This design was run with modified .lib files in place of the original ASAP7 PDK's. Gate delays, capacitances and power were changed (see the excerpt below), so these are not the results of the original ASAP7. The PDK's .lef, .gds and wire RC files are unchanged.

$ cat config.mk
export PLATFORM = asap7
export DESIGN_NAME = motor_cmd_ctrl
export DESIGN_NICKNAME = d
export VERILOG_FILES = /design/src/rtl/motor_cmd_ctrl.sv
export SDC_FILE = /design/constraint.sdc
export NUM_CORES = 1
export LEC_CHECK = 0
export ABC_AREA = 0
export BC_NLDM_LIB_FILES = /design/modified/asap7sc7p5t_AO_RVT_FF_nldm_211120.lib /design/modified/asap7sc7p5t_INVBUF_RVT_FF_nldm_220122.lib /design/modified/asap7sc7p5t_OA_RVT_FF_nldm_211120.lib /design/modified/asap7sc7p5t_SIMPLE_RVT_FF_nldm_211120.lib /design/modified/asap7sc7p5t_SEQ_RVT_FF_nldm_220123.lib
export BUFFER_PORTS_ARGS = -buffer_cell BUFx2_ASAP7_75t_R
export CAP_MARGIN = 20
export CORE_UTILIZATION = 50
export CORNER = BC
export CTS_CLUSTER_SIZE = 14
export DETAILED_ROUTE_END_ITERATION = 6
export PLACE_DENSITY = 0.69
export SLEW_MARGIN = 20
export SYNTH_ARGS = -nofsm -noshare
export SYNTH_HDL_FRONTEND = slang
export SYNTH_SLANG_ARGS = --single-unit
$ cat constraint.sdc
# times in ps, capacitances in fF
create_clock -name clk -period 220 [get_ports clk]
set_clock_uncertainty 10 [all_clocks]
set_input_delay 44 -clock clk [delete_from_list [all_inputs] [get_ports clk]]
set_output_delay 44 -clock clk [all_outputs]
set_load 2 [all_outputs]
$ cat src/rtl/motor_cmd_ctrl.sv
// motor_cmd_ctrl: turns raw forward/reverse/stop push-buttons into the
// motor1/motor2 direction command pair, with per-button synchronisation,
// debouncing and an enforced dead-time between any change of direction.
// Optional build macro: RUN_TIMEOUT_EN adds a run-time limit that stops the
// motor after RUN_TIMEOUT cycles in FWD or REV.
module motor_cmd_ctrl #(
    parameter int DEBOUNCE_CYCLES = 500000,
    parameter int DEAD_CYCLES     = 2500000,
    parameter int CNT_W           = 22,
    parameter int RUN_TIMEOUT     = 50000000
) (
    input  logic       clk,
    input  logic       rst,
    input  logic       btn_fwd,
    input  logic       btn_rev,
    input  logic       btn_stop,
    output logic       motor1,
    output logic       motor2,
    output logic       busy,
    output logic [1:0] state
);

    localparam logic [1:0] IDLE = 2'b00;
    localparam logic [1:0] FWD  = 2'b01;
    localparam logic [1:0] REV  = 2'b10;
    localparam logic [1:0] DEAD = 2'b11;
    // pending direction reuses the state codes; IDLE doubles as "none"
    localparam logic [1:0] PEND_NONE = IDLE;

    localparam logic [CNT_W-1:0] DB_LAST   = CNT_W'(DEBOUNCE_CYCLES - 1);
    localparam logic [CNT_W-1:0] DEAD_LAST = CNT_W'(DEAD_CYCLES - 1);

    if (DEBOUNCE_CYCLES < 2 || DEAD_CYCLES < 1 || RUN_TIMEOUT < 1 ||
        longint'(DEBOUNCE_CYCLES) >= (longint'(1) << CNT_W) ||
        longint'(DEAD_CYCLES) >= (longint'(1) << CNT_W)) begin : g_bad_params
        $error("motor_cmd_ctrl: invalid parameter set");
    end

    logic [2:0] btn_raw;
    logic [2:0] press;
    logic [1:0] prime_sr;
    logic       primed;

    assign btn_raw = {btn_stop, btn_rev, btn_fwd};
    assign primed  = prime_sr[1];

    // marks when the synchronisers hold real samples taken after reset release
    always_ff @(posedge clk or posedge rst) begin
        if (rst) prime_sr <= '0;
        else     prime_sr <= {prime_sr[0], 1'b1};
    end

    for (genvar i = 0; i < 3; i++) begin : g_btn
        logic             s1, s2, lvl, lvl_d, armed;
        logic [CNT_W-1:0] cnt;

        // two-flop synchroniser for the raw button
        always_ff @(posedge clk or posedge rst) begin
            if (rst) begin
                s1 <= 1'b0;
                s2 <= 1'b0;
            end else begin
                s1 <= btn_raw[i];
                s2 <= s1;
            end
        end

        // debounce: accept a new level after DEBOUNCE_CYCLES stable cycles;
        // a button only arms once it has been seen released, so one held
        // through reset produces no press until released and pressed again
        always_ff @(posedge clk or posedge rst) begin
            if (rst) begin
                cnt   <= '0;
                lvl   <= 1'b0;
                lvl_d <= 1'b0;
                armed <= 1'b0;
            end else begin
                lvl_d <= lvl;
                if (primed && !s2 && !lvl) armed <= 1'b1;
                if (s2 != lvl) begin
                    if (cnt == DB_LAST) begin
                        lvl <= s2;
                        cnt <= '0;
                    end else begin
                        cnt <= cnt + CNT_W'(1);
                    end
                end else begin
                    cnt <= '0;
                end
            end
        end

        assign press[i] = lvl & ~lvl_d & armed;
    end

    logic             fwd_p, rev_p, stop_p;
    logic [1:0]       state_q, state_n, pend_q, pend_n;
    logic [CNT_W-1:0] dead_cnt;
    logic             run_expired;

    assign fwd_p  = press[0];
    assign rev_p  = press[1];
    assign stop_p = press[2];

`ifdef RUN_TIMEOUT_EN
    localparam int RUN_W = $clog2(RUN_TIMEOUT + 1);
    logic [RUN_W-1:0] run_cnt;

    assign run_expired = (run_cnt == RUN_W'(RUN_TIMEOUT - 1));

    // run-time counter: cleared on entry to FWD/REV, counts while running
    always_ff @(posedge clk or posedge rst) begin
        if (rst) run_cnt <= '0;
        else if (state_n == state_q && (state_q == FWD || state_q == REV))
            run_cnt <= run_cnt + RUN_W'(1);
        else
            run_cnt <= '0;
    end
`else
    assign run_expired = 1'b0;
`endif

    // next-state and pending-direction logic; stop outranks fwd/rev
    always_comb begin
        state_n = state_q;
        pend_n  = pend_q;
        case (state_q)
            IDLE: begin
                if (!stop_p) begin
                    if (fwd_p && !rev_p)      state_n = FWD;
                    else if (rev_p && !fwd_p) state_n = REV;
                end
            end
            FWD: begin
                if (stop_p) begin
                    state_n = DEAD;
                    pend_n  = PEND_NONE;
                end else if (rev_p) begin
                    state_n = DEAD;
                    pend_n  = REV;
                end else if (run_expired) begin
                    state_n = DEAD;
                    pend_n  = PEND_NONE;
                end
            end
            REV: begin
                if (stop_p) begin
                    state_n = DEAD;
                    pend_n  = PEND_NONE;
                end else if (fwd_p) begin
                    state_n = DEAD;
                    pend_n  = FWD;
                end else if (run_expired) begin
                    state_n = DEAD;
                    pend_n  = PEND_NONE;
                end
            end
            default: begin
                if (stop_p)               pend_n = PEND_NONE;
                else if (fwd_p && !rev_p) pend_n = FWD;
                else if (rev_p && !fwd_p) pend_n = REV;
                if (dead_cnt == DEAD_LAST) begin
                    state_n = pend_n;
                    pend_n  = PEND_NONE;
                end
            end
        endcase
    end

    // state, dead-time counter and outputs registered from next-state
    always_ff @(posedge clk or posedge rst) begin
        if (rst) begin
            state_q  <= IDLE;
            pend_q   <= PEND_NONE;
            dead_cnt <= '0;
            motor1   <= 1'b0;
            motor2   <= 1'b0;
            busy     <= 1'b0;
        end else begin
            state_q  <= state_n;
            pend_q   <= pend_n;
            dead_cnt <= (state_q == DEAD && state_n == DEAD) ? dead_cnt + CNT_W'(1) : '0;
            motor1   <= (state_n == FWD);
            motor2   <= (state_n == REV);
            busy     <= (state_n == DEAD);
        end
    end

    assign state = state_q;

endmodule

$ cat asap7_excerpts/config.mk
# Some lines of asap7/config.mk
# The design's config.mk overrides what is set with ?=.
export DONT_USE_CELLS          = *x1p*_ASAP7* *xp*_ASAP7*
export DONT_USE_CELLS          += SDF* ICG*
export IO_PLACER_H             ?= M4
export IO_PLACER_V             ?= M5
export MIN_ROUTING_LAYER       ?= M2
export MIN_CLK_ROUTING_LAYER   ?= M4
export MAX_ROUTING_LAYER       ?= M7
$ cat asap7_excerpts/tech.lef
# Some lines of asap7/lef/asap7_tech_1x_201209.lef
LAYER M1
  TYPE ROUTING ;
  DIRECTION VERTICAL ;
  PITCH 0.036 ;
  WIDTH 0.018 ;
END M1
LAYER M2
  TYPE ROUTING ;
  DIRECTION HORIZONTAL ;
  WIDTH 0.018 ;
  PITCH 0.045 0.036 ;
END M2
LAYER M3
  TYPE ROUTING ;
  DIRECTION VERTICAL ;
  PITCH 0.036 ;
  WIDTH 0.018 ;
END M3
LAYER M4
  TYPE ROUTING ;
  DIRECTION HORIZONTAL ;
  PITCH 0.048 ;
  WIDTH 0.024 ;
END M4
LAYER M5
  TYPE ROUTING ;
  DIRECTION VERTICAL ;
  PITCH 0.048 ;
  WIDTH 0.024 ;
END M5
LAYER M6
  TYPE ROUTING ;
  DIRECTION HORIZONTAL ;
  PITCH 0.064 ;
  WIDTH 0.032 ;
END M6
LAYER M7
  TYPE ROUTING ;
  DIRECTION VERTICAL ;
  PITCH 0.064 ;
  WIDTH 0.032 ;
  TYPE ROUTING ;
  DIRECTION VERTICAL ;
END M7
# Some lines of asap7/lef/asap7sc7p5t_28_R_1x_220121a.lef
SITE asap7sc7p5t
  CLASS CORE ;
  SIZE 0.054 BY 0.270 ;
END asap7sc7p5t
$ cat asap7_excerpts/setRC.tcl
# Some lines of asap7/setRC.tcl
# kohm/um and fF/um, for estimates until the routed wires are extracted.
set_layer_rc -layer M2 -resistance 4.62311E-02 -capacitance 1.84542E-01
set_layer_rc -layer M3 -resistance 3.63251E-02 -capacitance 1.53955E-01
set_layer_rc -layer M4 -resistance 2.03083E-02 -capacitance 1.89434E-01
set_layer_rc -layer M5 -resistance 1.93005E-02 -capacitance 1.71593E-01
set_layer_rc -layer M6 -resistance 1.18619E-02 -capacitance 1.76146E-01
set_layer_rc -layer M7 -resistance 1.25311E-02 -capacitance 1.47030E-01
set_wire_rc -signal -resistance 3.23151E-02 -capacitance 1.73323E-01
set_wire_rc -clock -resistance 5.13971E-02 -capacitance 1.44549E-01
$ cat asap7_excerpts/modified/cells.lib
/* Modified .lib (not the original ASAP7 values) */
/* An excerpt, not the whole library; the values are the modified ones that the flow read. It holds,
   for a selection of cell families, the type with the most instances after synthesis of run 1. It
   also covers part of the worst setup path after layout of run 1. Some of that path's arcs have
   their delay table, with only the index points near the path's slews and loads. Further tables are
   examples, with their first few index points only. All files have the units and conditions of the
   first. Other cells, attributes and tables are omitted. */
/* /design/modified/asap7sc7p5t_AO_RVT_FF_nldm_211120.lib (modified) */
library (asap7sc7p5t_AO_RVT_FF_nldm_211120) {
  delay_model : table_lookup;
  capacitive_load_unit (1,ff);
  leakage_power_unit : "1pW";
  time_unit : "1ps";
  voltage_unit : "1V";
  input_threshold_pct_fall : 50;
  input_threshold_pct_rise : 50;
  nom_voltage : 0.77;
  output_threshold_pct_fall : 50;
  output_threshold_pct_rise : 50;
  slew_lower_threshold_pct_fall : 10;
  slew_lower_threshold_pct_rise : 10;
  slew_upper_threshold_pct_fall : 90;
  slew_upper_threshold_pct_rise : 90;
  lu_table_template (delay_template_7x7_x1) {
    variable_1 : input_net_transition;
    variable_2 : total_output_net_capacitance;
  }
  cell (AOI21x1_ASAP7_75t_R) {
    area : 0.11664;
    leakage_power () {
      value : 78.3688;
    }
    pin (Y) {
      direction : output;
      function : "(!A1 * !B) + (!A2 * !B)";
      timing () {
        related_pin : "A1";
        timing_sense : negative_unate;
        timing_type : combinational;
        cell_rise (delay_template_7x7_x1) {
          index_1 ("5, 10, 20");
          index_2 ("0.36, 0.72");
          values ( \
            "5.96814, 7.00437", \
            "6.90835, 8.06032", \
            "8.19471, 9.52115" \
          );
        }
      }
    }
    pin (A1) {
      direction : input;
      capacitance : 1.53734;
      rise_capacitance : 1.51687;
      fall_capacitance : 1.53734;
    }
    pin (A2) {
      direction : input;
      capacitance : 1.35131;
      rise_capacitance : 1.35016;
      fall_capacitance : 1.35131;
    }
    pin (B) {
      direction : input;
      capacitance : 1.53961;
      rise_capacitance : 1.53961;
      fall_capacitance : 1.53652;
    }
  }
}
/* /design/modified/asap7sc7p5t_INVBUF_RVT_FF_nldm_220122.lib (modified) */
library (asap7sc7p5t_INVBUF_RVT_FF_nldm_211120) {
  lu_table_template (delay_template_7x7_x1) {
    variable_1 : input_net_transition;
    variable_2 : total_output_net_capacitance;
  }
  cell (BUFx2_ASAP7_75t_R) {
    area : 0.0729;
    leakage_power () {
      value : 58.2757;
    }
    pin (Y) {
      direction : output;
      function : "A";
    }
    pin (A) {
      direction : input;
      capacitance : 0.628976;
      rise_capacitance : 0.628976;
      fall_capacitance : 0.62861;
    }
  }
  cell (BUFx3_ASAP7_75t_R) {
    area : 0.08748;
    pin (Y) {
      direction : output;
      function : "A";
      timing () {
        related_pin : "A";
        timing_sense : positive_unate;
        timing_type : combinational;
        cell_fall (delay_template_7x7_x1) {
          index_1 ("5, 10, 20");
          index_2 ("1.44, 2.88, 5.76, 11.52");
          values ( \
            "11.9318, 13.51, 16.1721, 20.8738", \
            "13.5134, 15.0928, 17.7482, 22.4518", \
            "16.536, 18.1117, 20.7721, 25.4882" \
          );
        }
      }
    }
    pin (A) {
      direction : input;
      capacitance : 0.755929;
      rise_capacitance : 0.755769;
      fall_capacitance : 0.755929;
    }
  }
  cell (INVx1_ASAP7_75t_R) {
    area : 0.04374;
    leakage_power () {
      value : 35.2255;
    }
    pin (Y) {
      direction : output;
      function : "!A";
      timing () {
        related_pin : "A";
        timing_sense : negative_unate;
        timing_type : combinational;
        cell_rise (delay_template_7x7_x1) {
          index_1 ("5, 10, 20");
          index_2 ("0.72, 1.44, 2.88");
          values ( \
            "3.50068, 4.83177, 7.43825", \
            "4.49689, 5.96524, 8.55998", \
            "5.90671, 7.85713, 10.9305" \
          );
        }
      }
    }
    pin (A) {
      direction : input;
      capacitance : 0.60167;
      rise_capacitance : 0.601637;
      fall_capacitance : 0.60167;
    }
  }
}
/* /design/modified/asap7sc7p5t_OA_RVT_FF_nldm_211120.lib (modified) */
library (asap7sc7p5t_OA_RVT_FF_nldm_211120) {
  lu_table_template (delay_template_7x7_x1) {
    variable_1 : input_net_transition;
    variable_2 : total_output_net_capacitance;
  }
  cell (OA211x2_ASAP7_75t_R) {
    area : 0.11664;
    pin (Y) {
      direction : output;
      function : "(A1 * B * C) + (A2 * B * C)";
      timing () {
        related_pin : "A2";
        timing_sense : positive_unate;
        timing_type : combinational;
        cell_fall (delay_template_7x7_x1) {
          index_1 ("10, 20, 40");
          index_2 ("2.88, 5.76, 11.52");
          values ( \
            "28.4511, 33.3669, 41.7015", \
            "31.7553, 36.6173, 44.9518", \
            "37.8199, 42.7071, 51.1158" \
          );
        }
      }
    }
    pin (A1) {
      direction : input;
      capacitance : 0.579048;
      rise_capacitance : 0.574204;
      fall_capacitance : 0.579048;
    }
    pin (A2) {
      direction : input;
      capacitance : 0.610348;
      rise_capacitance : 0.609972;
      fall_capacitance : 0.610348;
    }
    pin (B) {
      direction : input;
      capacitance : 0.467608;
      rise_capacitance : 0.467608;
      fall_capacitance : 0.460411;
    }
    pin (C) {
      direction : input;
      capacitance : 0.478569;
      rise_capacitance : 0.478569;
      fall_capacitance : 0.469882;
    }
  }
  cell (OAI21x1_ASAP7_75t_R) {
    area : 0.11664;
    leakage_power () {
      value : 76.9227;
    }
    pin (Y) {
      direction : output;
      function : "(!A1 * !A2) + (!B)";
    }
    pin (A1) {
      direction : input;
      capacitance : 1.32595;
      rise_capacitance : 1.32595;
      fall_capacitance : 1.31066;
    }
    pin (A2) {
      direction : input;
      capacitance : 1.15444;
      rise_capacitance : 1.15304;
      fall_capacitance : 1.15444;
    }
    pin (B) {
      direction : input;
      capacitance : 1.47541;
      rise_capacitance : 1.47475;
      fall_capacitance : 1.47541;
    }
  }
}
/* /design/modified/asap7sc7p5t_SIMPLE_RVT_FF_nldm_211120.lib (modified) */
library (asap7sc7p5t_SIMPLE_RVT_FF_nldm_250407) {
  lu_table_template (delay_template_7x7) {
    variable_1 : input_net_transition;
    variable_2 : total_output_net_capacitance;
  }
  power_lut_template (power_template_7x7) {
    variable_1 : input_transition_time;
    variable_2 : total_output_net_capacitance;
  }
  cell (AND2x2_ASAP7_75t_R) {
    area : 0.08748;
    pin (Y) {
      direction : output;
      function : "(A * B)";
      timing () {
        related_pin : "A";
        timing_sense : positive_unate;
        timing_type : combinational;
        cell_fall (delay_template_7x7) {
          index_1 ("10, 20, 40");
          index_2 ("1.44, 2.88");
          values ( \
            "16.16, 18.3712", \
            "19.4194, 21.6316", \
            "24.58, 26.8898" \
          );
        }
      }
    }
    pin (A) {
      direction : input;
      capacitance : 0.723875;
      rise_capacitance : 0.723875;
      fall_capacitance : 0.709422;
    }
    pin (B) {
      direction : input;
      capacitance : 0.738574;
      rise_capacitance : 0.737458;
      fall_capacitance : 0.738574;
    }
  }
  cell (AND3x1_ASAP7_75t_R) {
    area : 0.08748;
    cell_leakage_power : 59.3237;
    leakage_power () {
      value : 59.3237;
    }
    pin (Y) {
      direction : output;
      function : "(A * B * C)";
      timing () {
        related_pin : "C";
        timing_sense : positive_unate;
        timing_type : combinational;
        cell_rise (delay_template_7x7) {
          index_1 ("20, 40, 80");
          index_2 ("1.44, 2.88, 5.76");
          values ( \
            "21.1794, 25.5566, 33.4029", \
            "22.9434, 27.395, 35.3625", \
            "25.6333, 30.1206, 38.142" \
          );
        }
      }
      internal_power () {
        related_pin : "C";
        rise_power (power_template_7x7) {
          index_1 ("5, 10");
          index_2 ("0.72, 1.44, 2.88");
          values ( \
            "0.590264, 0.606293, 0.625636", \
            "0.572859, 0.588715, 0.608119" \
          );
        }
      }
    }
    pin (A) {
      direction : input;
      capacitance : 0.836252;
      rise_capacitance : 0.8351;
      fall_capacitance : 0.836252;
    }
    pin (B) {
      direction : input;
      capacitance : 0.783932;
      rise_capacitance : 0.783932;
      fall_capacitance : 0.769633;
    }
    pin (C) {
      direction : input;
      capacitance : 0.826134;
      rise_capacitance : 0.826134;
      fall_capacitance : 0.810852;
    }
  }
  cell (MAJx2_ASAP7_75t_R) {
    area : 0.13122;
    cell_leakage_power : 128.412;
    leakage_power () {
      value : 128.412;
    }
    pin (Y) {
      direction : output;
      function : "(A * B) + (A * C) + (B * C)";
      timing () {
        related_pin : "A";
        timing_sense : positive_unate;
        timing_type : combinational;
        cell_rise (delay_template_7x7) {
          index_1 ("5, 10, 20");
          index_2 ("1.44, 2.88");
          values ( \
            "12.5593, 14.5024", \
            "13.6509, 15.591", \
            "15.8102, 17.7445" \
          );
        }
      }
    }
    pin (A) {
      direction : input;
      capacitance : 0.699694;
      rise_capacitance : 0.699694;
      fall_capacitance : 0.69937;
    }
    pin (B) {
      direction : input;
      capacitance : 1.32574;
      rise_capacitance : 1.31403;
      fall_capacitance : 1.32574;
    }
    pin (C) {
      direction : input;
      capacitance : 1.14168;
      rise_capacitance : 1.13898;
      fall_capacitance : 1.14168;
    }
  }
  cell (NAND2x1_ASAP7_75t_R) {
    area : 0.08748;
    cell_leakage_power : 45.2741;
    leakage_power () {
      value : 45.2741;
    }
    pin (Y) {
      direction : output;
      function : "(!A) + (!B)";
      timing () {
        related_pin : "A";
        timing_sense : negative_unate;
        timing_type : combinational;
        cell_rise (delay_template_7x7) {
          index_1 ("5, 10");
          index_2 ("0.72, 1.44");
          values ( \
            "8.29779, 10.4402", \
            "10.0516, 12.2068" \
          );
        }
      }
      internal_power () {
        related_pin : "B";
        rise_power (power_template_7x7) {
          index_1 ("5, 10");
          index_2 ("0.72, 1.44");
          values ( \
            "0.424747, 0.464386", \
            "0.387394, 0.421785" \
          );
        }
      }
    }
    pin (A) {
      direction : input;
      capacitance : 1.15451;
      rise_capacitance : 1.15451;
      fall_capacitance : 1.11848;
    }
    pin (B) {
      direction : input;
      capacitance : 1.15619;
      rise_capacitance : 1.15447;
      fall_capacitance : 1.15619;
    }
  }
  cell (NOR2x1_ASAP7_75t_R) {
    area : 0.08748;
    cell_leakage_power : 45.8729;
    leakage_power () {
      value : 45.8729;
    }
    pin (Y) {
      direction : output;
      function : "(!A * !B)";
      timing () {
        related_pin : "A";
        timing_sense : negative_unate;
        timing_type : combinational;
        cell_rise (delay_template_7x7) {
          index_1 ("5, 10, 20");
          index_2 ("0.72, 1.44");
          values ( \
            "5.49154, 7.02048", \
            "6.47794, 8.05568", \
            "7.74874, 9.62984" \
          );
        }
      }
    }
    pin (A) {
      direction : input;
      capacitance : 0.947813;
      rise_capacitance : 0.915893;
      fall_capacitance : 0.947813;
    }
    pin (B) {
      direction : input;
      capacitance : 0.960645;
      rise_capacitance : 0.960645;
      fall_capacitance : 0.95894;
    }
  }
  cell (OR3x1_ASAP7_75t_R) {
    area : 0.08748;
    cell_leakage_power : 51.6928;
    leakage_power () {
      value : 51.6928;
    }
    pin (Y) {
      direction : output;
      function : "(A) + (B) + (C)";
      timing () {
        related_pin : "A";
        timing_sense : positive_unate;
        timing_type : combinational;
        cell_rise (delay_template_7x7) {
          index_1 ("5, 10, 20");
          index_2 ("0.72, 1.44");
          values ( \
            "8.58756, 10.3768", \
            "9.79729, 11.5888", \
            "11.4497, 13.267" \
          );
        }
      }
    }
    pin (A) {
      direction : input;
      capacitance : 0.719065;
      rise_capacitance : 0.719065;
      fall_capacitance : 0.717714;
    }
    pin (B) {
      direction : input;
      capacitance : 0.674506;
      rise_capacitance : 0.661606;
      fall_capacitance : 0.674506;
    }
    pin (C) {
      direction : input;
      capacitance : 0.710895;
      rise_capacitance : 0.696479;
      fall_capacitance : 0.710895;
    }
  }
  cell (TIEHIx1_ASAP7_75t_R) {
    area : 0.04374;
    cell_leakage_power : 0.622689;
    leakage_power () {
      value : 0.622689;
    }
    pin (H) {
      direction : output;
      function : "1";
    }
  }
  cell (XOR2x2_ASAP7_75t_R) {
    area : 0.16038;
    cell_leakage_power : 140.371;
    leakage_power () {
      value : 140.371;
    }
    pin (Y) {
      direction : output;
      function : "(A * !B) + (!A * B)";
      timing () {
        related_pin : "A";
        timing_sense : non_unate;
        timing_type : combinational;
        cell_rise (delay_template_7x7) {
          index_1 ("5, 10, 20");
          index_2 ("1.44, 2.88, 5.76");
          values ( \
            "16.1949, 18.0074, 21.0928", \
            "17.2236, 19.039, 22.1238", \
            "19.0127, 20.8297, 23.9164" \
          );
        }
      }
    }
    pin (A) {
      direction : input;
      capacitance : 1.29457;
      rise_capacitance : 1.19433;
      fall_capacitance : 1.29457;
    }
    pin (B) {
      direction : input;
      capacitance : 1.40626;
      rise_capacitance : 1.40626;
      fall_capacitance : 1.39776;
    }
  }
}
/* /design/modified/asap7sc7p5t_SEQ_RVT_FF_nldm_220123.lib (modified) */
library (asap7sc7p5t_SEQ_RVT_FF_nldm_220123) {
  lu_table_template (delay_template_7x7) {
    variable_1 : input_net_transition;
    variable_2 : total_output_net_capacitance;
  }
  power_lut_template (passive_power_template_7x1) {
    variable_1 : input_transition_time;
  }
  cell (DFFASRHQNx1_ASAP7_75t_R) {
    area : 0.37908;
    leakage_power () {
      value : 116.309;
    }
    pin (QN) {
      direction : output;
      function : "IQN";
      timing () {
        related_pin : "CLK";
        timing_sense : non_unate;
        timing_type : rising_edge;
        cell_rise (delay_template_7x7) {
          index_1 ("10, 20, 40, 80");
          index_2 ("1.44, 2.88");
          values ( \
            "32.3408, 36.8317", \
            "34.4261, 38.9166", \
            "37.4496, 41.9414", \
            "41.4152, 45.9042" \
          );
        }
      }
    }
    pin (CLK) {
      direction : input;
      capacitance : 0.548436;
      rise_capacitance : 0.548436;
      fall_capacitance : 0.548224;
      internal_power () {
        when : "(!D * !RESETN * !SETN * !QN)";
        rise_power (passive_power_template_7x1) {
          index_1 ("5, 10, 20");
          values ( \
            "0.36126, 0.356033, 0.35097" \
          );
        }
      }
    }
    pin (D) {
      direction : input;
      capacitance : 0.679538;
      rise_capacitance : 0.679538;
      fall_capacitance : 0.676357;
    }
    pin (RESETN) {
      direction : input;
      capacitance : 0.875171;
      rise_capacitance : 0.875171;
      fall_capacitance : 0.87233;
    }
    pin (SETN) {
      direction : input;
      capacitance : 1.26926;
      rise_capacitance : 1.2667;
      fall_capacitance : 1.26926;
    }
    ff (IQN,IQNN) {
      clear : "!SETN";
      clocked_on : "CLK";
      next_state : "!D";
      preset : "!RESETN";
    }
  }
}
(results with the modified .lib)
# Word level (Yosys, flattened, before mapping)

Cells that the tools add are included.

Register bits after elaboration: 112
Logic and storage cells: 101
Output and inout port bits: 5
Input bits: 5

Mux-type cells: 25
Add/subtract/negate cells: 4
Reductions and logical operators: 22
Equal/unequal tests: 15
Bitwise operators: 10

Operators by type and width:

| kind                                                                     | count |
|---|---|
| 22-bit 2-to-1 mux                                                        | 7 |
| 22-bit by 1-bit adder with 22-bit output (second input constant)         | 4 |
| 22-bit by 19-bit equality test with 1-bit output (second input constant) | 3 |
| 2-bit 2-to-1 mux                                                         | 16 |
| 22-bit equality test (second input constant)                             | 1 |
| 2-bit case mux with 3 select lines                                       | 2 |
| 1-bit logical AND                                                        | 9 |
| 2-bit equality test (second input constant)                              | 4 |
| 1-bit logical NOT                                                        | 8 |
| 1-bit bitwise AND                                                        | 6 |
| 3-bit inequality test (second input constant)                            | 2 |
| 2-bit AND reduction                                                      | 3 |
| 2-bit by 1-bit equality test with 1-bit output (second input constant)   | 2 |
| 1-bit inverter                                                           | 4 |
| 1-bit inequality test                                                    | 3 |
| 3-bit AND reduction                                                      | 1 |
| 2-bit logical NOT                                                        | 1 |

# Longest topological paths before layout

Gate-level depths: netlist of run 1.

Word-level depth: 13
Mapped depth: 9
Depth with buffers taken out: 7

# Worst setup path after synthesis of run 1

No wires, ideal clock.

Kind: register to register
Start point: register dead_cnt[0]
End point: register dead_cnt[21]
Cell stages (with the launch flop): 10
Library setup time: 11.4 ps
Data required time: 198.6 ps
Period minus slack after synthesis: 243.0 ps
Path buffers: 3
Setup slack: -23.0 ps
Arrival time: 221.6 ps
Cells stage by stage: DFFASRHQNx1 > OR5x1 > BUFx6f > OR4x1 > BUFx6f > OR4x1 > BUFx6f > OR3x2 > OAI21x1 > AND3x2

Longest elaborated chain between the ends: 6
Elaborated cells on any way between the ends: 7
Those cells by class: add/sub: 1; eq/ne: 2; mux: 3; reduce/logical: 1

Ends and longest elaborated chain:

| what                               | line | source |
|---|---|---|
| start: declaration                 | 98   | `logic [CNT_W-1:0] dead_cnt;` |
| start signal: assignment           | 182  | `dead_cnt <= (state_q == DEAD && state_n == DEAD) ? dead_cnt + CNT_W'(1) : '0;` |
| 22-bit equality test               | 162  | `if (dead_cnt == DEAD_LAST) begin` |
| 2-bit 2-to-1 mux                   | 162  |  |
| 2-bit case mux with 3 select lines | 127  | `case (state_q)` |
| 2-bit equality test                | 182  |  |
| 1-bit logical AND                  | 182  |  |
| 22-bit 2-to-1 mux *                | 182  |  |

Mark *: on every way between the ends. The rest lies on a longest branch, timed or not.
A chain may end at the register's enable or synchronous reset.

# Worst setup path after layout of run 1

Start point: register dead_cnt[9]
End point: register dead_cnt[5]

Longest elaborated chain between the ends: 6

Ends and longest elaborated chain:

| what                               | line |
|---|---|
| 22-bit equality test               | 162 |
| 2-bit 2-to-1 mux                   | 162 |
| 2-bit case mux with 3 select lines | 127 |
| 2-bit equality test                | 182 |
| 1-bit logical AND                  | 182 |
| 22-bit 2-to-1 mux                  | 182 |

No other way between the ends.

# Cells and area after synthesis of run 1, for the excerpt's cell types

Instances and area:

| library cell     | count | total area (sq um) |
|---|---|---|
| DFFASRHQNx1      | 112   | 42.457 |
| AND3x1           | 67    | 5.861 |
| NAND2x1          | 54    | 4.724 |
| INVx1            | 38    | 1.662 |
| OR3x1            | 34    | 2.974 |
| OAI21x1          | 27    | 3.149 |
| AND2x2           | 24    | 2.100 |
| XOR2x2           | 20    | 3.208 |
| BUFx2            | 8     | 0.583 |
| NOR2x1           | 7     | 0.612 |
| OA211x2          | 6     | 0.700 |
| AOI21x1          | 3     | 0.350 |
| MAJx2            | 2     | 0.262 |
| TIEHIx1          | 1     | 0.044 |
| other types (16) | 78    | 8.267 |
| all cells        | 481   | 76.953 |

# Worst setup path after layout of run 1, arc by arc

With extracted wires. A load is pins plus wire; the timer also models wire resistance, so a delay can differ from the table's value at that load.

Kind: register to register
Launch clock arrival: 49.7 ps

Arc by arc:

| library cell | pins      | transitions  | input wire delay (ps) | input transition (ps) | output load (fF) | arc delay (ps) |
|---|---|---|---|---|---|---|
| DFFASRHQNx1  | CLK -> QN | rise -> rise | 0.0                   | 23.1                  | 2.49             | 38.1 |
| AND4x1       | D -> Y    | rise -> rise | 0.2                   | 19.4                  | 0.90             | 23.3 |
| AND5x1       | E -> Y    | rise -> rise | 0.1                   | 11.2                  | 2.53             | 34.3 |
| AND3x1       | C -> Y    | rise -> rise | 0.2                   | 22.3                  | 2.46             | 24.4 |
| OAI21x1      | B -> Y    | rise -> fall | 0.3                   | 19.2                  | 2.16             | 14.3 |
| OA211x2      | A2 -> Y   | fall -> fall | 0.1                   | 17.8                  | 3.16             | 31.4 |
| BUFx3        | A -> Y    | fall -> fall | 0.4                   | 17.5                  | 4.69             | 18.8 |
| AND2x2       | A -> Y    | fall -> fall | 0.3                   | 11.6                  | 0.85             | 15.8 |

Arrival time: 251.7 ps
Data required time: 258.1 ps
Setup slack: 6.4 ps

(results with the modified .lib)
==> results.txt, run 1 <==
status: finished clean
global-route wire length before repair: 2010 um
asr flop ratio synth: 1.00
share of cells above drive strength 1: 0.253
ANT nets after route: 0
CP Launch Type: flip-flop
CP cell instances: AND4x1 > AND5x1 > AND3x1 > OAI21x1 > OA211x2 > BUFx3 > AND2x2
Post-Synthesis Cell Area: 77.0 um^2
Placed Cells: 722
Clock Tree Buf Depth: 2
Yosys reg bits: 112
CTS tree: done
final setup violation count: 0
Syn-to-layout area delta: 18.2%
Via density: 6.59
CP delay by family, top: simple AND/OR/NAND/NOR gates
ranking of synthesized cells by area: DFFASRHQNx1 55%, AND3x1 7.6%, NAND2x1 6.1%
Setup CP Type: flip-flop to flip-flop
worst-skew pair later-pin latency: 52 ps
initial core utilization: 0.512
Slew Limit Fails: 0
die area: 208 um^2
relative slew slack: 0.771
largest net degree at the start of global routing: 31
Row Count: 45
DPL Wire Length: 861 um
cell count after synthesis: 481
slowest stage cell, crit path: DFFASRHQNx1
Place WS: 6.07 ps
Total Nets Final: 657
Tot Pwr: 1.08 mW
worst-path maximum fanout: 5
unrepaired setup endpoints after global routing: no
Final min period: 214 ps
CP required: 258 ps
Final Hold Vio Count: 0
fin worst setup slack: 6.40 ps
Yosys top cell by area: DFFASRHQNx1
antenna cells: 0
vias in the first global route: 4606
Synth Warn #: 1
crit path buf inv count: 1
max_cap viols: 0
WL/cell: 1.60 um
Chip Height: 14.4 um
post-CTS resize count: 0
CTS sink count: 112
leading cell type in the layout, fill and taps excluded: TIEHIx1
Die X-Extent: 14.4 um
root buf cell: BUFx4
DR iter-0 viols: 148
DR DRC count: 0
GPL Wtd Cong: 0.532
port bufs: 9
min-delay worst type: input port to flip-flop
WHS: 4.46 ps
IO Count: 10
WL final: 1190 um
VDD IR max: 4.04 mV
actual slew at the worst max-slew pin: 73.4 ps
Seq/Total Area, Yosys: 0.552
commonest non-fill, non-tap cells in the layout: 113 x TIEHIx1, 112 x DFFASRHQNx1, 67 x AND3x1, 54 x NAND2x1, 40 x BUFx3
core area: 150 um^2
Top FF cell, synth: DFFASRHQNx1
Worst path max stage delay: 38 ps
Final period util: 0.971
Pleak: 32.4 nW
Yosys cell types: 30
Power Density: 11900 nW/um^2
Total Routing Usage GR: 0.0722
GRT overflow: 0
Max Freq: 4.68 GHz
DR pass1 iterations: 3
syn avg cell area: 0.160 um^2
DR vias: 4922
Synth top area share: 0.552
Cell Count, Final, Fillers Out: 747
clk slew on worst S/H paths: 25 ps
H-tree Lvls: 3
CTS buffer count: 9
Arr. time, crit path: 252 ps
Worst setup EP type: flip-flop
## worst register-to-register path, delay by kind of cell (launching register included)
kind,cells,stage delay [ps]
and+or+nand+nor,4,99
AOI/OAI and AO/OA,2,46
DFF,1,38
buffers and inverters,1,19
## flip-flops by register name (all words and copies together) (netlist names)
name,cells
busy,1
dead_cnt,22
g_btn.armed,3
g_btn.cnt,66
g_btn.lvl,3
g_btn.lvl_d,3
g_btn.s1,3
g_btn.s2,3
motor1,1
motor2,1
pend_q,2
prime_sr,2
state,2
## final cells by class
| cell class | count | area, um^2 |
|---|---|---|
| fill | 808 | 59.3 |
| timing repair buffer | 59 | 5.10 |
| multi-input combinational | 319 | 31.8 |
| clock inverter | 6 | 1.08 |
| sequential | 112 | 42.5 |
| inverter | 38 | 1.68 |
| tap | 90 | 2.62 |
| clock buffer | 10 | 1.24 |
| tie | 113 | 4.94 |
## path summary, 6_finish.rpt
path,cells after the start,slack [ps],end,from
max in group asynchronous,4,131,dead_cnt[6],rst
min in group asynchronous,3,9,g_btn[0].s1,rst
hold reg to reg,1,11,g_btn[0].s2,g_btn[0].s1
setup reg to reg,7,6,dead_cnt[5],dead_cnt[9]
setup / recovery,7,6,dead_cnt[5],dead_cnt[9]
hold / removal,3,4,g_btn[0].s1,btn_fwd
## cell usage after synthesis, types with 2 or more instances
library cell    n
DFFASRHQNx1   112
AND3x1         67
NAND2x1        54
INVx1          38
OR3x1          34
OAI21x1        27
AND2x2         24
XOR2x2         20
OR2x2          19
OR4x1          17
AND4x1          8
BUFx2           8
AND5x1          7
NOR2x1          7
OA21x2          7
OA211x2         6
OR5x1           5
AOI21x1         3
BUFx6f          3
OR3x4           3
AO21x1          2
MAJx2           2
## power breakdown
| group | internal, mW | total (mW) | leakage, nW | switching (mW) |
|---|---|---|---|---|
| sequential | 0.482 | 0.488 | 6.98 | 0.00581 |
| clock | 0.204 | 0.498 | 1.26 | 0.293 |
| combinational | 0.0382 | 0.0961 | 24.2 | 0.0578 |
| total | 0.725 | 1.08 | 32.4 | 0.357 |
## stage by stage
stage	util	area [um^2]	setup TNS (ps)
4_1_cts	0.604	90.8	0
3_5_place_dp	0.585	87.9	0
2_1_floorplan	-	82.0	-96.8
3_3_place_gp	0.585	87.9	0
6_report	0.605	91.0	0
5_1_grt	0.605	91.0	0
## layer usage
| layer | GRT usage | part of all wire | routed length [um] |
|---|---|---|---|
| M5 | 0.0189 | 0.017 | 20 |
| M3 | 0.152 | 0.53 | 636 |
| M6 | 0 | 0 | 0 |
| M2 | 0.162 | 0.39 | 471 |
| M7 | 0 | 0 | 0 |
| M4 | 0.0197 | 0.054 | 65 |
## logic make-up after synthesis
family / Yosys count / synth area share
simple gates: 250 / 0.298
xor+xnor: 20 / 0.0417
fa+ha+maj: 2 / 0.00341
buf+inv: 49 / 0.0349
compound gates: 47 / 0.0699
flops: 112 / 0.552
other cells: 1 / 0.000568
## timing repair
item,CTS,global route
setup buffers,0,2
hold endpoints to repair,25,0
setup endpoints to repair,0,3
hold buffers,7,0
No activity file was read; power rests on OpenSTA's default activity.
==> run 2: changes to the inputs <==
--- a/config.mk
+++ b/config.mk
@@ -9,11 +9,14 @@
 export BC_NLDM_LIB_FILES = /design/modified/asap7sc7p5t_AO_RVT_FF_nldm_211120.lib /design/modified/asap7sc7p5t_INVBUF_RVT_FF_nldm_220122.lib /design/modified/asap7sc7p5t_OA_RVT_FF_nldm_211120.lib /design/modified/asap7sc7p5t_SIMPLE_RVT_FF_nldm_211120.lib /design/modified/asap7sc7p5t_SEQ_RVT_FF_nldm_220123.lib
 export BUFFER_PORTS_ARGS = -buffer_cell BUFx2_ASAP7_75t_R
 export CAP_MARGIN = 20
-export CORE_UTILIZATION = 50
+export CELL_PAD_IN_SITES_DETAIL_PLACEMENT = 1
+export CELL_PAD_IN_SITES_GLOBAL_PLACEMENT = 1
+export CORE_UTILIZATION = 47
 export CORNER = BC
+export CTS_BUF_LIST = BUFx4_ASAP7_75t_R BUFx8_ASAP7_75t_R BUFx16f_ASAP7_75t_R
 export CTS_CLUSTER_SIZE = 14
 export DETAILED_ROUTE_END_ITERATION = 6
-export PLACE_DENSITY = 0.69
+export PLACE_DENSITY = 0.75
 export SLEW_MARGIN = 20
 export SYNTH_ARGS = -nofsm -noshare
 export SYNTH_HDL_FRONTEND = slang
(results with the modified .lib)
==> run 2 against run 1 <==
Register-to-register slack lost 2 ps. Critical path type unchanged. Routed wire length grew 12%. Non-clock buffer count grew 5. Via count grew 0.49%. Worst setup slack lost 1.6 ps. Flip-flop and latch count is the same. Core utilization shrank 4.0 points.
==> results.txt, run 2 (same netlist as run 1, synthesis figures left out) <==
GRT busiest layer: M3
worst-path maximum fanout: 5
CP cell instances: AND4x1 > AND5x1 > AND3x1 > OAI21x1 > OA211x2 > OA211x2
Syn-to-layout area delta: 18.7%
P_int: 718 uW
Total Routing Usage GR: 0.0800
largest registers: g_btn.cnt: 66 flops, dead_cnt: 22 flops
Sw Share: 0.326
Place WS: 2.47 ps
Setup CP Type: flip-flop to flip-flop
clk slew on worst S/H paths: 26 ps
share of cells above drive strength 1: 0.258
Fillers: 1100
vias in the first global route: 4899
GPL Wtd Cong: 0.530
combinational cell fraction of total power: 0.092
WL/cell: 1.77 um
sequential power share: 0.458
core area: 162 um^2
WL final: 1340 um
Power Density: 11700 nW/um^2
leading cell type in the layout, fill and taps excluded: TIEHIx1
area of the multi-input gates: 31.8 um^2
GRT M3 Usage: 0.182
Pleak: 32.7 nW
Largest Register: g_btn.cnt
cell mode on critical path: OA211x2
global-route wire length before repair: 2240 um
post-CTS resize count: 0
ANT nets after route: 0
unrepaired setup endpoints after global routing: no
CTS sink count: 112
Final period util: 0.978
largest net degree at the start of global routing: 37
DR vias: 4946
Die X-Extent: 14.8 um
Clock Tree Buf Depth: 2
CP required: 256 ps
min-delay worst type: input port to flip-flop
Max Freq: 4.65 GHz
Slew Limit Fails: 0
antenna cells: 0
Worst path max stage delay: 38 ps
Arr. time, crit path: 251 ps
actual slew at the worst max-slew pin: 94.8 ps
VDD IR max: 5.00 mV
DPL Wire Length: 998 um
Row Count: 47
status: finished clean
DR iter-0 viols: 130
fin util: 0.565
Clk pwr share: 0.451
slowest stage cell, crit path: DFFASRHQNx1
final setup violation count: 0
Final min period: 215 ps
Total Nets Final: 662
fin worst setup slack: 4.84 ps
die area: 219 um^2
CP Launch Type: flip-flop
worst-skew pair later-pin latency: 52 ps
CP delay by family, top: simple AND/OR/NAND/NOR gates
Reg area: 42.5 um^2
IO Count: 10
DR DRC count: 0
Final Hold Vio Count: 0
initial core utilization: 0.476
WL M2: 500 um
flop-to-flop setup slack: 5 ps
CTS tree: done
relative slew slack: 0.704
max_cap viols: 0
crit path buf inv count: 0
wire length on M3: 759 um
commonest non-fill, non-tap cells in the layout: 113 x TIEHIx1, 112 x DFFASRHQNx1, 67 x AND3x1, 54 x NAND2x1, 45 x BUFx3
GRT overflow: 0
M2 usage: 0.167
Chip Height: 14.8 um
max FFs per register: 66
M4 WL: 57 um
Psw: 348 uW
DR pass1 iterations: 4
H-tree Lvls: 3
root buf cell: BUFx4
M4 Usage GRT: 0.0188
port bufs: 9
Worst setup EP type: flip-flop
CTS buffer count: 9
Via density: 6.54
==> run 2: final cells by class <==
| class | count | area share |
|---|---|---|
| Clock buffer | 10 | 0.0136 |
| Clock inverter | 6 | 0.0104 |
| Inverter | 38 | 0.0184 |
| Multi-Input combinational cell | 319 | 0.348 |
| Sequential cell | 112 | 0.465 |
| Tap cell | 94 | 0.0300 |
| Tie cell | 113 | 0.0541 |
| Timing Repair Buffer | 64 | 0.0606 |
==> run 2: worst paths after layout <==
path | cells after the start | to | startpoint
min in group asynchronous | 3 | g_btn[0].s1 | rst
worst max register to register | 6 | dead_cnt[18] | dead_cnt[5]
worst max-delay path | 6 | dead_cnt[18] | dead_cnt[5]
worst min-delay path | 3 | g_btn[2].s1 | btn_stop
worst min register to register | 1 | g_btn[2].s2 | g_btn[2].s1
max in group asynchronous | 4 | dead_cnt[15] | rst
==> run 2: power groups by stage <==
stage / Clock [mW] / Sequential [mW] / Combinational, mW
2_1_floorplan: 0 / 0.508 / 0.0688
3_3_place_gp: 0 / 0.504 / 0.0928
3_5_place_dp: 0 / 0.504 / 0.0939
4_1_cts: 0.488 / 0.488 / 0.0973
5_1_grt: 0.507 / 0.488 / 0.103
6_report: 0.480 / 0.488 / 0.0978
==> run 2: metal layers <==
| metal | vias up | share of wire |
|---|---|---|
| M6 | 0 | 0 |
| M1 | 1888 | - |
| M2 | 2900 | 0.37 |
| M7 | - | 0 |
| M4 | 22 | 0.043 |
| M5 | 0 | 0.016 |
| M3 | 136 | 0.57 |
==> run 2: repair_timing <==
item | 4_1_cts | 5_1_grt
setup buffers | 1 | 1
hold endpoints to repair | 6 | 0
hold buffers | 7 | 0
pin swaps | 1 | 0
endpoints found under the setup margin | 3 | 3
==> run 2: metrics by stage <==
stage	TNS [ps]	cell area [um^2]	total power [mW]	hold WS, ps	instances
floorplan	-96.8	82.0	0.577	12.5	593
global placement	0	88.5	0.597	12.6	731
detailed placement	0	88.5	0.598	13.3	731
CTS	0	91.3	1.07	3.40	755
global route	0	91.4	1.10	2.09	756
finish	0	91.4	1.07	4.66	756
==> run 2: tightest hold or removal path, delay by kind of cell <==
| family | cells | cell delay, ps |
|---|---|---|
| buf+inv | 3 | 34 |
==> run 3: changes to the inputs <==
==> constraint.sdc (replaced) <==
# times in ps, capacitances in fF
create_clock -name clk -period 220 [get_ports clk]
set_clock_uncertainty 10 [all_clocks]
set_input_delay 33 -clock clk [delete_from_list [all_inputs] [get_ports clk]]
set_output_delay 33 -clock clk [all_outputs]
set_load 2 [all_outputs]
(results with the modified .lib)
==> run 3 against run 2 <==
First-iteration DRC count rose by 12%. Worst setup slack got worse by 1.0 ps. Global-route usage barely moved. Core utilization barely moved. Critical path depth did not move. Final area barely moved. Worst hold slack got worse by 0.28 ps. Flip-flop and latch count did not move. Highest routed layer unchanged.
==> results.txt, run 3 (same netlist as run 1, synthesis figures left out) <==
max_cap viols: 0
DR pass1 iterations: 4
Die X-Extent: 14.8 um
combinational cell fraction of total power: 0.088
Max Freq: 4.63 GHz
root buf cell: BUFx4
Setup CP Type: flip-flop to flip-flop
CTS buffer count: 9
Place WS: 5.02 ps
relative slew slack: 0.719
antenna cells: 0
flop-to-flop setup slack: 4 ps
Clk pwr share: 0.467
Sw Share: 0.309
min-delay worst type: input port to async pin
Power Density: 12000 nW/um^2
Pleak: 32.9 nW
worst-path maximum fanout: 5
die area: 219 um^2
Largest Register: g_btn.cnt
Row Count: 47
initial core utilization: 0.476
DR iter-0 viols: 145
GRT overflow: 0
commonest non-fill, non-tap cells in the layout: 113 x TIEHIx1, 112 x DFFASRHQNx1, 67 x AND3x1, 54 x NAND2x1, 44 x BUFx3
core area: 162 um^2
leading cell type in the layout, fill and taps excluded: TIEHIx1
design area: 91.4 um^2
largest net degree at the start of global routing: 37
WL/cell: 1.75 um
actual slew at the worst max-slew pin: 89.9 ps
Final period util: 0.983
Psw: 339 uW
status: finished clean
fin util: 0.565
DR DRC count: 0
CP Launch Type: flip-flop
sequential power share: 0.445
DPL Wire Length: 953 um
Clock Tree Buf Depth: 2
clk slew on worst S/H paths: 23 ps
Total Nets Final: 664
Final min period: 216 ps
Slew Limit Fails: 0
IO Count: 10
Arr. time, crit path: 248 ps
ANT nets after route: 0
Via density: 6.54
largest registers: g_btn.cnt: 66 flops, dead_cnt: 22 flops
vias in the first global route: 4973
DR vias: 4958
Placed Area: 88.3 um^2
Final Hold Vio Count: 0
max FFs per register: 66
Total Routing Usage GR: 0.0798
final setup violation count: 0
VDD IR max: 3.48 mV
worst-skew pair later-pin latency: 51 ps
global-route wire length before repair: 2260 um
CTS tree: done
GPL Wtd Cong: 0.545
share of cells above drive strength 1: 0.261
Worst setup EP type: flip-flop
Syn-to-layout area delta: 18.8%
fin worst setup slack: 3.84 ps
H-tree Lvls: 3
Fillers: 1103
CP required: 252 ps
Chip Height: 14.8 um
P_int: 758 uW
port bufs: 9
WL final: 1330 um
CTS sink count: 112
[run 3: cell types whose count changed in the layout (fill, tap and decap cells not counted), sizes merged]
cell	previous run	this run
CKINVDC	2	1
BUF	74	77
[run 3: stage by stage]
stage,std cells,total power [mW],TNS [ps],hold slack (ps)
2_1_floorplan,593,0.577,-96.8,12.5
3_3_place_gp,729,0.595,0,13.0
3_5_place_dp,729,0.596,0,12.9
4_1_cts,755,1.10,0,3.11
5_1_grt,758,1.13,-0.232,4.26
6_report,758,1.10,0,4.38
[run 3: worst paths after layout]
kind / start / endpoint / cells after the start
min in group clk: btn_stop / g_btn[2].s1 / 4
max in group asynchronous: rst / g_btn[1].cnt[17] / 4
min reg2reg: g_btn[1].s1 / g_btn[1].s2 / 1
min: rst / g_btn[2].cnt[0] / 3
max reg2reg: g_btn[2].cnt[0] / g_btn[2].cnt[20] / 6
max: g_btn[2].cnt[0] / g_btn[2].cnt[20] / 6
[run 3: layout make-up]
class / instances / area, um^2 / share of cell area
clock buffers: 11 / 1.56 / 0.0171
clock inverters: 5 / 0.539 / 0.00590
inverters: 38 / 1.68 / 0.0183
multi-input cells: 319 / 31.8 / 0.348
flip-flops and latches: 112 / 42.5 / 0.464
well taps: 94 / 2.74 / 0.0300
tie cells: 113 / 4.94 / 0.0541
repair buffers: 66 / 5.67 / 0.0620
[run 3: what timing repair did]
action,in CTS,in global routing
hold endpoints to repair,36,0
setup buffers,0,3
hold buffers,10,0
resized for setup,0,1
endpoints found under the setup margin,0,4
[run 3: power by group through the flow]
stage	clock network, mW	logic (mW)	registers (mW)
after floorplan	0	0.0688	0.508
after global placement	0	0.0907	0.504
after detailed placement	0	0.0914	0.504
after CTS	0.518	0.0963	0.488
after global routing	0.535	0.102	0.489
final	0.512	0.0969	0.488
[run 3: worst max-delay path, cell delays in order (launching register included)]
cell         delay [ps]
DFFASRHQNx1          36
OR5x2                40
OR5x1                33
OR4x2                32
OR3x2                24
OAI21x1              10
OA211x2              22
[run 3: layer usage]
layer  wire (um)  share of wire  vias up  global-route usage
M1             -              -     1892                   -
M2           507           0.38     2914               0.170
M3           750           0.56      132               0.180
M4            50          0.038       20              0.0138
M5            22          0.017        0              0.0229
M6             0              0        0                   0
M7             0              0        -                   0
